**config.mk**
```make
export PLATFORM = ihp-sg13g2
export DESIGN_NAME = spart_driver
export DESIGN_NICKNAME = d
export VERILOG_FILES = /design/src/rtl/spart_driver.sv
export SDC_FILE = /design/constraint.sdc
export NUM_CORES = 1
export LEC_CHECK = 0
export ABC_AREA = 1
export BUFFER_PORTS_ARGS = -buffer_cell sg13g2_buf_1
export CAP_MARGIN = 20
export CORE_MARGIN = 20
export CORE_UTILIZATION = 57
export CTS_CLUSTER_SIZE = 4
export DETAILED_ROUTE_END_ITERATION = 8
export GPL_TIMING_DRIVEN = 0
export HOLD_SLACK_MARGIN = 0.05
export PLACE_DENSITY = 0.86
export SYNTH_ARGS = -nofsm -noshare
export SYNTH_HDL_FRONTEND = slang
export SYNTH_SLANG_ARGS = --single-unit
```
**constraint.sdc**
```tcl
create_clock -name clk -period 3.2 [get_ports clk]
set_input_delay 0.8 -clock clk [delete_from_list [all_inputs] [get_ports clk]]
set_output_delay 0.8 -clock clk [all_outputs]
set_load 0.01 [all_outputs]
```
**src/rtl/spart_driver.sv**
```systemverilog
// SPART echo driver: programs the baud divisor from br_cfg, then echoes every received byte.
// Latency: 4 cycles IDLE->IDLE per echo with tbr=1; all outputs registered. Stalls in WAIT_TBR while tbr=0.
module spart_driver (
    input  logic        clk,
    input  logic        rst_n,
    input  logic [1:0]  br_cfg,
    input  logic        rda,
    input  logic        tbr,
    input  logic [7:0]  db_in,
    output logic        iocs,
    output logic        iorw,
    output logic [1:0]  ioaddr,
    output logic [7:0]  db_out,
    output logic        db_oe,
    output logic        cfg_done,
    output logic [15:0] echo_cnt
);
    typedef enum logic [2:0] {INIT, CFG_LO, CFG_HI, IDLE, READ, WAIT_TBR, WRITE} state_t;

    state_t      state, state_nxt;
    logic [1:0]  br_meta, br_sync;
    logic [1:0]  cfg_reg, cfg_nxt;
    logic [7:0]  rx_byte;
    logic [15:0] div_nxt;

    always_ff @(posedge clk or negedge rst_n) begin
        if (!rst_n) begin
            br_meta <= 2'b00;
            br_sync <= 2'b00;
        end else begin
            br_meta <= br_cfg;
            br_sync <= br_meta;
        end
    end

    // A pending baud change wins over rda so the link never runs on a stale divisor.
    always_comb begin
        state_nxt = state;
        cfg_nxt   = cfg_reg;
        case (state)
            INIT: begin
                state_nxt = CFG_LO;
                cfg_nxt   = br_sync;
            end
            CFG_LO:   state_nxt = CFG_HI;
            CFG_HI:   state_nxt = IDLE;
            IDLE: begin
                if (br_sync != cfg_reg) begin
                    state_nxt = CFG_LO;
                    cfg_nxt   = br_sync;
                end else if (rda) begin
                    state_nxt = READ;
                end
            end
            READ:     state_nxt = WAIT_TBR;
            WAIT_TBR: if (tbr) state_nxt = WRITE;
            WRITE:    state_nxt = IDLE;
            default:  state_nxt = INIT;
        endcase
    end

    always_comb begin
        case (cfg_nxt)
            2'b00:   div_nxt = 16'h028A;
            2'b01:   div_nxt = 16'h0145;
            2'b10:   div_nxt = 16'h00A2;
            default: div_nxt = 16'h0050;
        endcase
    end

    // Outputs are loaded from the next state so they line up with the state register.
    always_ff @(posedge clk or negedge rst_n) begin
        if (!rst_n) begin
            state    <= INIT;
            cfg_reg  <= 2'b00;
            rx_byte  <= 8'h00;
            echo_cnt <= 16'h0000;
            cfg_done <= 1'b0;
            iocs     <= 1'b0;
            iorw     <= 1'b0;
            ioaddr   <= 2'b00;
            db_out   <= 8'h00;
            db_oe    <= 1'b0;
        end else begin
            state   <= state_nxt;
            cfg_reg <= cfg_nxt;
            if (state == READ)
                rx_byte <= db_in;
            if (state_nxt == CFG_LO)
                cfg_done <= 1'b0;
            else if (state == CFG_HI)
                cfg_done <= 1'b1;
            if (state == WRITE)
                echo_cnt <= echo_cnt + 16'd1;

            iocs   <= 1'b0;
            iorw   <= 1'b0;
            ioaddr <= 2'b00;
            db_out <= 8'h00;
            db_oe  <= 1'b0;
            case (state_nxt)
                CFG_LO: begin
                    iocs   <= 1'b1;
                    ioaddr <= 2'b10;
                    db_out <= div_nxt[7:0];
                    db_oe  <= 1'b1;
                end
                CFG_HI: begin
                    iocs   <= 1'b1;
                    ioaddr <= 2'b11;
                    db_out <= div_nxt[15:8];
                    db_oe  <= 1'b1;
                end
                READ: begin
                    iocs <= 1'b1;
                    iorw <= 1'b1;
                end
                WRITE: begin
                    iocs   <= 1'b1;
                    db_out <= rx_byte;
                    db_oe  <= 1'b1;
                end
                default: ;
            endcase
        end
    end
endmodule

```
After elaboration in Yosys (flattened, before gate mapping)

Cells that the tools add are included.

Equality and inequality tests: 13
Reduce and logical (&&, ||, !) cells: 6
Muxes and demuxes: 14
Add/subtract/negate cells: 1

Operators by type and width:

| operator                | number |
|---|---|
| $pmux W10 S3            | 1 |
| $pmux W8 S3             | 1 |
| $pmux W3 S6             | 1 |
| $add A16 B1 Y16 const B | 1 |
| $eq A3 B3 Y1 const B    | 5 |
| $eq A3 B2 Y1 const B    | 3 |
| $mux W3                 | 3 |
| $pmux W2 S2             | 2 |
| $eq A3 B1 Y1 const B    | 2 |
| $mux W1                 | 5 |
| $reduce_or A4 Y1        | 1 |
| $logic_not A3 Y1        | 1 |
| $reduce_or A3 Y1        | 1 |
| $eq A2 B1 Y1 const B    | 1 |
| $eq A2 B2 Y1 const B    | 1 |
| $logic_not A2 Y1        | 1 |
| $mux W2                 | 1 |
| $ne A2 B2 Y1            | 1 |
| $reduce_bool A2 Y1      | 1 |
| $reduce_or A2 Y1        | 1 |

Output and inout port bits: 30
Flip-flop bits (word level): 47
Input bits: 14
Logic and storage cells: 46

Longest topological paths before layout

Gate-level depths: netlist of run 1.

Depth in word-level cells: 6
Depth in mapped cells: 11
Mapped depth without buffers: 11

Worst setup path after synthesis of run 1

No wires, ideal clock.

Path kind: input to register
Start point: in tbr
End point: reg db_out[5]
Setup slack: 1581 ps
Path buffers: 0
Data arrival time: 1491 ps
Library setup time: 129 ps
Required time: 3071 ps
Cell stages on the path: 9
Cell sequence: inv_1 nor3_1 nor4_1 inv_1 nor2_1 nand2_1 inv_1 nand2_1 o21ai_1

Cells in the longest elaborated chain, start to end: 4
Elaborated cells between the ends (all ways): 6
Those cells by class: 3 x eq/ne; 3 x mux

RTL lines:

| item                                 | RTL line | text |
|---|---|---|
| from (decl)                          | 8        | `input logic tbr,` |
| $mux W3 *                            | 56       | `WAIT_TBR: if (tbr) state_nxt = WRITE;` |
| $pmux W3 S6 *                        | 40       | `case (state)` |
| named net state_nxt[1]               | 20       | `state_t state, state_nxt;` |
| $eq A3 B3 Y1 (tied with other cells) | 101      | `case (state_nxt)` |
| $pmux W8 S3 *                        | 101      |  |
| to (signal assigned)                 | 105      | `db_out <= div_nxt[7:0];` |
| to (signal assigned)                 | 111      | `db_out <= div_nxt[15:8];` |
| to (signal assigned)                 | 120      | `db_out <= rx_byte;` |
| to (decl)                            | 13       | `output logic [7:0] db_out,` |

The timed path passes the listed nets; every way through them passes the cells marked *.
A chain may end at the register's enable or synchronous reset.

Final worst setup path of run 1

Start point: in tbr
End point: reg db_out[1]

Same word-level chain as after synthesis.

==> flow_metrics.tcl, run 1 <==
set metrics [dict create \
    path_clk_slew_ns 0.04 \
    fin_crit_sh 0.526 \
    via_per_inst 5.41 \
    drtAntennaViolNets 0 \
    yosys-top-cells-area "dfrbpq_1 (68%), nand2_1 (3.8%), inv_1 (3.7%)" \
    top_register "echo_cnt" \
    drt-initial-drc-count 86 \
    finalHoldViolCount 0 \
    final_util 0.713 \
    dieArea_um2 13800 \
    track_usage 0.0568 \
    portBuffers 43 \
    h-tree-depth 3 \
    via_count 1260 \
    finalSetupViolations 0 \
    drt_wl_total_mm 5.32 \
    grt_pass1_vias 1282 \
    cts_sinks 47 \
    die_x_um 117 \
    clk_latency_ns 0.22 \
    fin_setup_tns_ns 0 \
    area_delta_synth_final_pct 15.3 \
    yosysMostFrequentCell "dfrbpq_1" \
    final_net_count 248 \
    final_layout_size_suffix_gt1_frac 0.0687 \
    grt_pass1_wl_mm 8.38 \
    largest_register_ffs 16 \
    core_area_um2 5520 \
    fillers 260 \
    power_leakage_nw 118 \
    cts_resized 0 \
    cts.path.max_buffers 2 \
    period_minus_slack_ns 1.68 \
    ys_warn_count 1 \
    tapCellCount 0 \
    diodes 0 \
    critPathBufInv 4 \
    dpl.hpwl_mm 4.32 \
    place.gp.congestion 0.519 \
    crit_arrival_ns 1.78 \
    regArea_um2 2300 \
    status "finished, final reports clean" \
    io_pins 44 \
    cp_cell_sequence "buf_1 > inv_1 > nor3_1 > nor4_1 > inv_1 > nor2_1 > nand2_1 > inv_1 > nand2_1 > nand3_1" \
    reg_top3 "echo_cnt x16, db_out x8, rx_byte x8" \
    crit_type "in2reg" \
    antenna_found_initial 0 \
    cts-root-buf "buf_4" \
    synth_top_area_frac 0.675 \
    cp_data_required_time_ns 3.30 \
    remaining_drc_errors 0 \
    fmax_mhz 594 \
    ctsHoldBuffers 0 \
    cp_max_fo 6 \
    irDropWorstVdd_v 0.00369 \
    ys_types 22 \
    p_per_area_nw_per_um2 409 \
    drv_cap 0 \
    cts_setup_buffers 0 \
    cp_top_family "simple AND/OR/NAND/NOR gates" \
    crit_top_cell "inv_1" \
    synth_cells 170 \
    grt-ovfl-total 0 \
    hold_class "reg2reg" \
    grt_max_degree 9 \
    slowest_stage "nor3_1" \
    max_stage_delay_ns 0.32 \
    rsz0062_at_grt "false" \
    synth_top_cell_by_area "dfrbpq_1" \
    synth-seq-area-share 0.675 \
    die_h_um 117 \
    avgSynthCellArea_um2 20.1 \
    synth_common_cells "dfrbpq_1 (47), inv_1 (23), nand2_1 (18)" \
    multiInputGateArea_um2 965 \
    synth_seq_cells 47 \
    drv_fanout 0 \
    syn_area_um2 3410 \
    start_util 0.618 \
    dr.pass1.iters 4 \
    slew_headroom 0.850 \
    slew_violations 0 \
    synthesis.nets 184 \
    wl_per_cell_um 22.8 \
    fin_skew_ns 0.00426 \
    cp-start-kind "input port" \
    numCtsBuffers 9 \
    worstMarginPinSlew_ns 0.375 \
    cp-end-kind "flip-flop" \
    core.rowCount 19 \
    cts_tree "done" \
    ys.flop_type "dfrbpq_1" \
]
-- report_power, final --
| part | internal [mW] | switching (mW) |
|---|---|---|
| Sequential | 1.02 | 0.0459 |
| Combinational | 0.121 | 0.201 |
| Clock | 0.104 | 0.114 |
| Total | 1.25 | 0.361 |
-- cell families after synthesis --
kind of cell | synth area share
AO/OA/AOI/OAI | 0.0569
AND/OR/NAND/NOR | 0.149
buffers and inverters | 0.0420
flip-flops | 0.675
XOR/XNOR | 0.0553
multiplexers | 0.0213
-- metrics by stage --
stage | total power, mW | instance area [um^2] | setup slack (ns) | hold WS (ns) | cells
final | 1.61 | 3930 | 1.52 | 0.195 | 233
after global routing | 1.70 | 3930 | 1.39 | 0.195 | 233
after CTS | 1.62 | 3930 | 1.52 | 0.192 | 233
after detailed placement | 1.40 | 3800 | 1.30 | 0.184 | 223
after global placement | 1.38 | 3720 | 1.10 | 0.184 | 213
after floorplan | 1.28 | 3410 | 1.58 | 0.184 | 170
-- layout make-up --
| class | count | area share |
|---|---|---|
| plain buffers | 1 | 0.00185 |
| clock buffers | 9 | 0.0332 |
| clock inverters | 1 | 0.00138 |
| inverters | 24 | 0.0346 |
| multi-input cells | 98 | 0.246 |
| flip-flops and latches | 47 | 0.586 |
| repair buffers | 53 | 0.0978 |
-- per-layer routing --
metal   wire length, um  share of wire  track usage
Metal5                0              0            0
Metal3             2290           0.43       0.0884
Metal4               57          0.011            0
Metal2             2970           0.56        0.146
-- path summary, 6_finish.rpt --
kind / cells past startpoint / slack (ns) / to / from
max reg2reg: 8 / 1.70 / echo_cnt[13] / echo_cnt[0]
min reg2reg: 0 / 0.19 / br_sync[0] / br_meta[0]
min: 0 / 0.19 / br_sync[0] / br_meta[0]
max in group asynchronous: 4 / 1.86 / echo_cnt[0] / rst_n
min in group asynchronous: 3 / 1.01 / echo_cnt[15] / rst_n
max: 10 / 1.52 / db_out[1] / tbr
-- placed cells by master (no fill, tap or decap), drive strengths merged --
| cell type | instances |
|---|---|
| a21o | 1 |
| a21oi | 9 |
| buf | 63 |
| dfrbpq | 47 |
| inv | 25 |
| mux2 | 4 |
| nand2 | 20 |
| nand2b | 2 |
| nand3 | 7 |
| nand4 | 1 |
| nor2 | 17 |
| nor2b | 6 |
| nor3 | 5 |
| nor4 | 1 |
| o21ai | 11 |
| or2 | 1 |
| xnor2 | 8 |
| xor2 | 5 |
Note: power is estimated with default switching activity, not from simulation.
==> inputs of run 2 (changes only) <==
Settings changed: ABC_AREA 1 to 0, CORE_UTILIZATION 57 to 48, PLACE_DENSITY 0.86 to 0.76.
Clock period 3.2 ns to 1.4 ns, I/O delays scaled along.
==> run 2 against run 1 <==
Hold slack gained 0.00090 ns. Critical path type is now reg2reg. Synthesized area grew 3.4%. Worst setup slack lost 1.3 ns. Largest cell class unchanged. Wire length grew 5.7%. Global-route usage shrank 0.42 points. Core utilization shrank 11 points. Register-to-register slack lost 1.5 ns.
==> flow_metrics.tcl, run 2 <==
set metrics [dict create \
    die_x_um 126 \
    yosys-top-cells-area "dfrbpq_1 (65%), xnor2_1 (4.9%), mux2_1 (4.6%)" \
    fin_crit_sh 0.877 \
    reg_top3 "echo_cnt x16, db_out x8, rx_byte x8" \
    portBuffers 43 \
    antenna_found_initial 0 \
    cp-startpoint "state[2]" \
    place.gp.congestion 0.516 \
    cts.path.max_buffers 2 \
    finalSetupViolations 0 \
    crit_type "reg2reg" \
    h-tree-depth 3 \
    grt-ovfl-total 0 \
    die_h_um 126 \
    io_pins 44 \
    wl_per_cell_um 24.4 \
    track_usage 0.0526 \
    cts_tree "done" \
    synth-seq-area-share 0.653 \
    irDropWorstVdd_v 0.00872 \
    cts-root-buf "buf_4" \
    dpl.hpwl_mm 4.48 \
    yosysMostFrequentCell "dfrbpq_1" \
    fmax_mhz 815 \
    ctsHoldBuffers 0 \
    fin_setup_tns_ns 0 \
    grt_pass1_vias 1281 \
    synth_common_cells "dfrbpq_1 (47), nand2_1 (18), inv_1 (12), o21ai_1 (12), xnor2_1 (12)" \
    numCtsBuffers 9 \
    ys_warn_count 1 \
    avgSynthCellArea_um2 21.5 \
    ys.flop_type "dfrbpq_1" \
    worstMarginPinSlew_ns 0.309 \
    reg2regPathDepth 7 \
    place_area_um2 3930 \
    final_net_count 245 \
    hold_class "reg2reg" \
    synth_seq_cells 47 \
    wl_metal2_mm 3.30 \
    fin_skew_ns 0.00470 \
    wl_metal3_mm 2.26 \
    slew_violations 0 \
    area_delta_synth_final_pct 15.4 \
    synthesis.nets 178 \
    via_per_inst 5.49 \
    drt-initial-drc-count 67 \
    dr.pass1.iters 4 \
    route.metal4.wl_um 62 \
    final_layout_size_suffix_gt1_frac 0.0565 \
    cp_max_fo 8 \
    slew_headroom 0.877 \
    core_area_um2 6780 \
    rsz0062_at_grt "false" \
    drtAntennaViolNets 0 \
    rr_startpoint "state[2]" \
    drt_wl_total_mm 5.62 \
    cp-start-kind "flip-flop" \
    period_minus_slack_ns 1.23 \
    synth_cells 164 \
    synth_top_cell_by_area "dfrbpq_1" \
    crit_arrival_ns 1.34 \
    cp_data_required_time_ns 1.52 \
    ys_types 26 \
    start_util 0.520 \
    status "finished, final reports clean" \
    final_common_cell "buf_1" \
    fillers 369 \
    power_leakage_nw 188 \
    via_count 1262 \
    synth_top_area_frac 0.653 \
    cp-end-kind "flip-flop" \
    final_cell_mix "buf_1 (58), dfrbpq_1 (47), nand2_1 (18)" \
    path_clk_slew_ns 0.04 \
    diodes 0 \
    tapCellCount 0 \
    core.rowCount 21 \
    design_area_um2 4070 \
    remaining_drc_errors 0 \
    drv_cap 0 \
    syn_area_um2 3530 \
    whs_path_depth 0 \
    drv_fanout 0 \
    clk_latency_ns 0.23 \
    hp-start "br_meta[0]" \
    top_register "echo_cnt" \
    top_layer "Metal4" \
    grt_max_degree 9 \
    largest_register_ffs 16 \
    dieArea_um2 15800 \
    finalHoldViolCount 0 \
    grt_pass1_wl_mm 8.72 \
    cts_sinks 47 \
    p_per_area_nw_per_um2 922 \
]
-- run 2: cell types whose count changed after synthesis, sizes merged, moves of 2 or more --
cell and delta:
nor2 -12, buf +4, inv -12, nand2 -2, nor2b -2, a21oi -7
nand4 +4, a22oi +3, mux2 +5, and3 +3, xnor2 +4
-- run 2: worst paths after layout --
kind                         endpoint  slack, ns
min                        br_sync[0]       0.20
max                        rx_byte[1]       0.17
max reg2reg                rx_byte[1]       0.17
min in group asynchronous  cfg_reg[0]       0.44
min reg2reg                br_sync[0]       0.20
max in group asynchronous  cfg_reg[1]       0.66
-- run 2: kinds of logic (layout without fill, tap and decap cells) --
logic type / Yosys count / in the layout / synth area share
AOI/OAI and AO/OA: 20 / 20 / 0.0566
xor gates and xnor gates: 18 / 18 / 0.0741
muxes: 9 / 9 / 0.0463
buffers and inverters: 17 / 83 / 0.0340
and+or+nand+nor: 53 / 53 / 0.136
DFF: 47 / 47 / 0.653
-- run 2: layout make-up --
| type | count | area (um^2) | area share |
|---|---|---|---|
| plain buffers | 5 | 54.4 | 0.0134 |
| clock buffers | 9 | 131 | 0.0321 |
| clock inverters | 1 | 5.44 | 0.00134 |
| inverters | 12 | 65.3 | 0.0160 |
| multi-input cells | 100 | 1100 | 0.271 |
| flip-flops and latches | 47 | 2300 | 0.566 |
| repair buffers | 56 | 408 | 0.100 |
-- run 2: timing repair --
action | in CTS | in global routing
resized for setup | 0 | 1
endpoints found under the setup margin | 0 | 4
setup buffers | 0 | 0
-- run 2: metrics by stage --
stage | setup WS (ns) | utilization | hold WS (ns) | power [mW] | std cells
floorplan | 0.318 | - | 0.184 | 2.99 | 164
global placement | -0.256 | 0.566 | 0.184 | 3.24 | 207
detailed placement | 0.111 | 0.580 | 0.184 | 3.28 | 220
CTS | 0.0947 | 0.600 | 0.187 | 3.79 | 230
global route | 0.0469 | 0.600 | 0.170 | 3.93 | 230
finish | 0.172 | 0.600 | 0.196 | 3.75 | 230
-- run 2: critical path: stages, from the launching register on --
cell and delay (ns):
dfrbpq_1 0.19, buf_8 0.08, buf_1 0.15, inv_1 0.07, nor3_1 0.12, buf_1 0.15
buf_2 0.17, mux2_1 0.18
-- run 2: routing by layer --
layer	vias to the layer above	global-route usage
Metal5	-	0
Metal4	0	0
Metal3	12	0.0718
Metal2	530	0.148
Metal1	720	-
-- run 2: power breakdown --
group	total, mW	internal, mW	switching [mW]
combinational	0.812	0.380	0.432
clock	0.506	0.238	0.268
sequential	2.44	2.32	0.114
==> inputs of run 3 (changes only) <==
Settings changed: GPL_TIMING_DRIVEN 0 to 1.
==> run 3 against run 2 <==
Non-clock buffer count decreased by 3. Sequential share of layout area increased by 0.30 points. Hold slack got worse by 0.0010 ns. Clock power increased by 0.8%. Cell area decreased by 0.53%. Sequential power about the same. Die area unchanged. Worst setup slack improved by 0.057 ns. Sequential cell count unchanged. Critical path type unchanged.
==> flow_metrics.tcl, run 3 (synthesized netlist as in run 2, its figures left out) <==
set metrics [dict create \
    fin_setup_tns_ns 0 \
    cts_setup_buffers 0 \
    rsz0062_at_grt "false" \
    cp_top_family "simple AND/OR/NAND/NOR gates" \
    critPathBufInv 1 \
    final_util 0.597 \
    portBuffers 43 \
    largest_register_ffs 16 \
    cp-start-kind "flip-flop" \
    track_usage 0.0504 \
    cp_cell_sequence "nor2b_1 > nor3_1 > mux2_1 > inv_1 > o21ai_1" \
    worstMarginPinSlew_ns 0.377 \
    core.rowCount 21 \
    drv_fanout 0 \
    reg_top3 "echo_cnt x16, db_out x8, rx_byte x8" \
    slowest_stage "nor3_1" \
    cts-root-buf "buf_4" \
    cp-end-kind "flip-flop" \
    cp_data_required_time_ns 1.50 \
    crit_arrival_ns 1.28 \
    dpl.hpwl_mm 4.32 \
    drt_wl_total_mm 5.51 \
    h-tree-depth 3 \
    crit_type "reg2reg" \
    p_per_area_nw_per_um2 924 \
    final_net_count 242 \
    drt-initial-drc-count 113 \
    finalHoldViolCount 0 \
    die_h_um 126 \
    start_util 0.520 \
    cts_sinks 47 \
    slew_headroom 0.850 \
    numCtsBuffers 9 \
    fmax_mhz 854 \
    cts_tree "done" \
    final_cell_mix "buf_1 (55), dfrbpq_1 (47), nand2_1 (18)" \
    tapCellCount 0 \
    power_leakage_nw 193 \
    period_minus_slack_ns 1.17 \
    clk_latency_ns 0.23 \
    hold_class "reg2reg" \
    ctsHoldBuffers 0 \
    fin_skew_ns 0.00735 \
    dieArea_um2 15800 \
    final_layout_size_suffix_gt1_frac 0.0573 \
    cp_max_fo 7 \
    remaining_drc_errors 0 \
    cts_resized 0 \
    path_clk_slew_ns 0.04 \
    cts.path.max_buffers 2 \
    status "finished, final reports clean" \
    antenna_found_initial 0 \
    drv_cap 0 \
    io_pins 44 \
    fin_crit_sh 0.836 \
    slew_violations 0 \
    via_count 1308 \
    place.gp.congestion 0.524 \
    die_x_um 126 \
    core_area_um2 6780 \
    top_register "echo_cnt" \
    drtAntennaViolNets 0 \
    max_stage_delay_ns 0.32 \
    final_common_cell "buf_1" \
    grt_pass1_wl_mm 8.47 \
    diodes 0 \
    wl_per_cell_um 24.3 \
    irDropWorstVdd_v 0.00627 \
    dr.pass1.iters 4 \
    finalSetupViolations 0 \
    grt_max_degree 9 \
    via_per_inst 5.76 \
    area_delta_synth_final_pct 14.8 \
    grt_pass1_vias 1310 \
    grt-ovfl-total 0 \
]
-- run 3: cell count changes in the layout (fill, tap and decap cells not counted) --
| cell | delta |
|---|---|
| buf_1 | -3 |
-- run 3: report_power, final --
part           switching (mW)  internal [mW]
Clock                   0.272          0.238
Sequential              0.134           2.32
Combinational           0.418          0.359
Total                   0.824           2.92
-- run 3: path summary, 6_finish.rpt --
| check | slack (ns) | depth (start not counted) | startpoint | end |
|---|---|---|---|---|
| worst max-delay path | 0.23 | 5 | state[0] | db_out[3] |
| worst min-delay path | 0.19 | 0 | br_meta[0] | br_sync[0] |
| worst max register to register | 0.23 | 5 | state[0] | db_out[3] |
| worst min register to register | 0.19 | 0 | br_meta[0] | br_sync[0] |
| max in group asynchronous | 0.67 | 3 | rst_n | echo_cnt[11] |
| min in group asynchronous | 0.44 | 1 | rst_n | rx_byte[5] |
-- run 3: area by class of cell --
cell class / count / area [um^2]
sequential: 47 / 2300
fill: 343 / 2730
timing repair buffer: 58 / 441
multi-input combinational: 100 / 1100
clock buffer: 9 / 131
inverter: 12 / 65.3
clock inverter: 1 / 5.44
-- run 3: worst register-to-register path: cells and delay by family, from the launching register on --
| family | cells | stage delay [ns] |
|---|---|---|
| AOI/OAI and AO/OA | 1 | 0.08 |
| buffers and inverters | 1 | 0.06 |
| DFF | 1 | 0.23 |
| muxes | 1 | 0.27 |
| and+or+nand+nor | 2 | 0.41 |
-- run 3: per-stage QoR --
step | setup slack, ns | std cells | total power [mW] | hold slack, ns | cell area [um^2]
6_report | 0.229 | 227 | 3.74 | 0.194 | 4050
5_1_grt | 0.122 | 227 | 3.91 | 0.170 | 4050
4_1_cts | 0.231 | 227 | 3.77 | 0.190 | 4050
3_5_place_dp | 0.244 | 217 | 3.26 | 0.186 | 3910
3_3_place_gp | 0.273 | 217 | 3.24 | 0.185 | 3910
2_1_floorplan | 0.318 | 164 | 2.99 | 0.184 | 3530
-- run 3: per-layer routing --
metal | track usage | routed length (um) | share of wire
Metal5 | 0 | 7 | 0.0013
Metal4 | 0 | 42 | 0.0076
Metal2 | 0.131 | 3100 | 0.56
Metal3 | 0.0775 | 2360 | 0.43
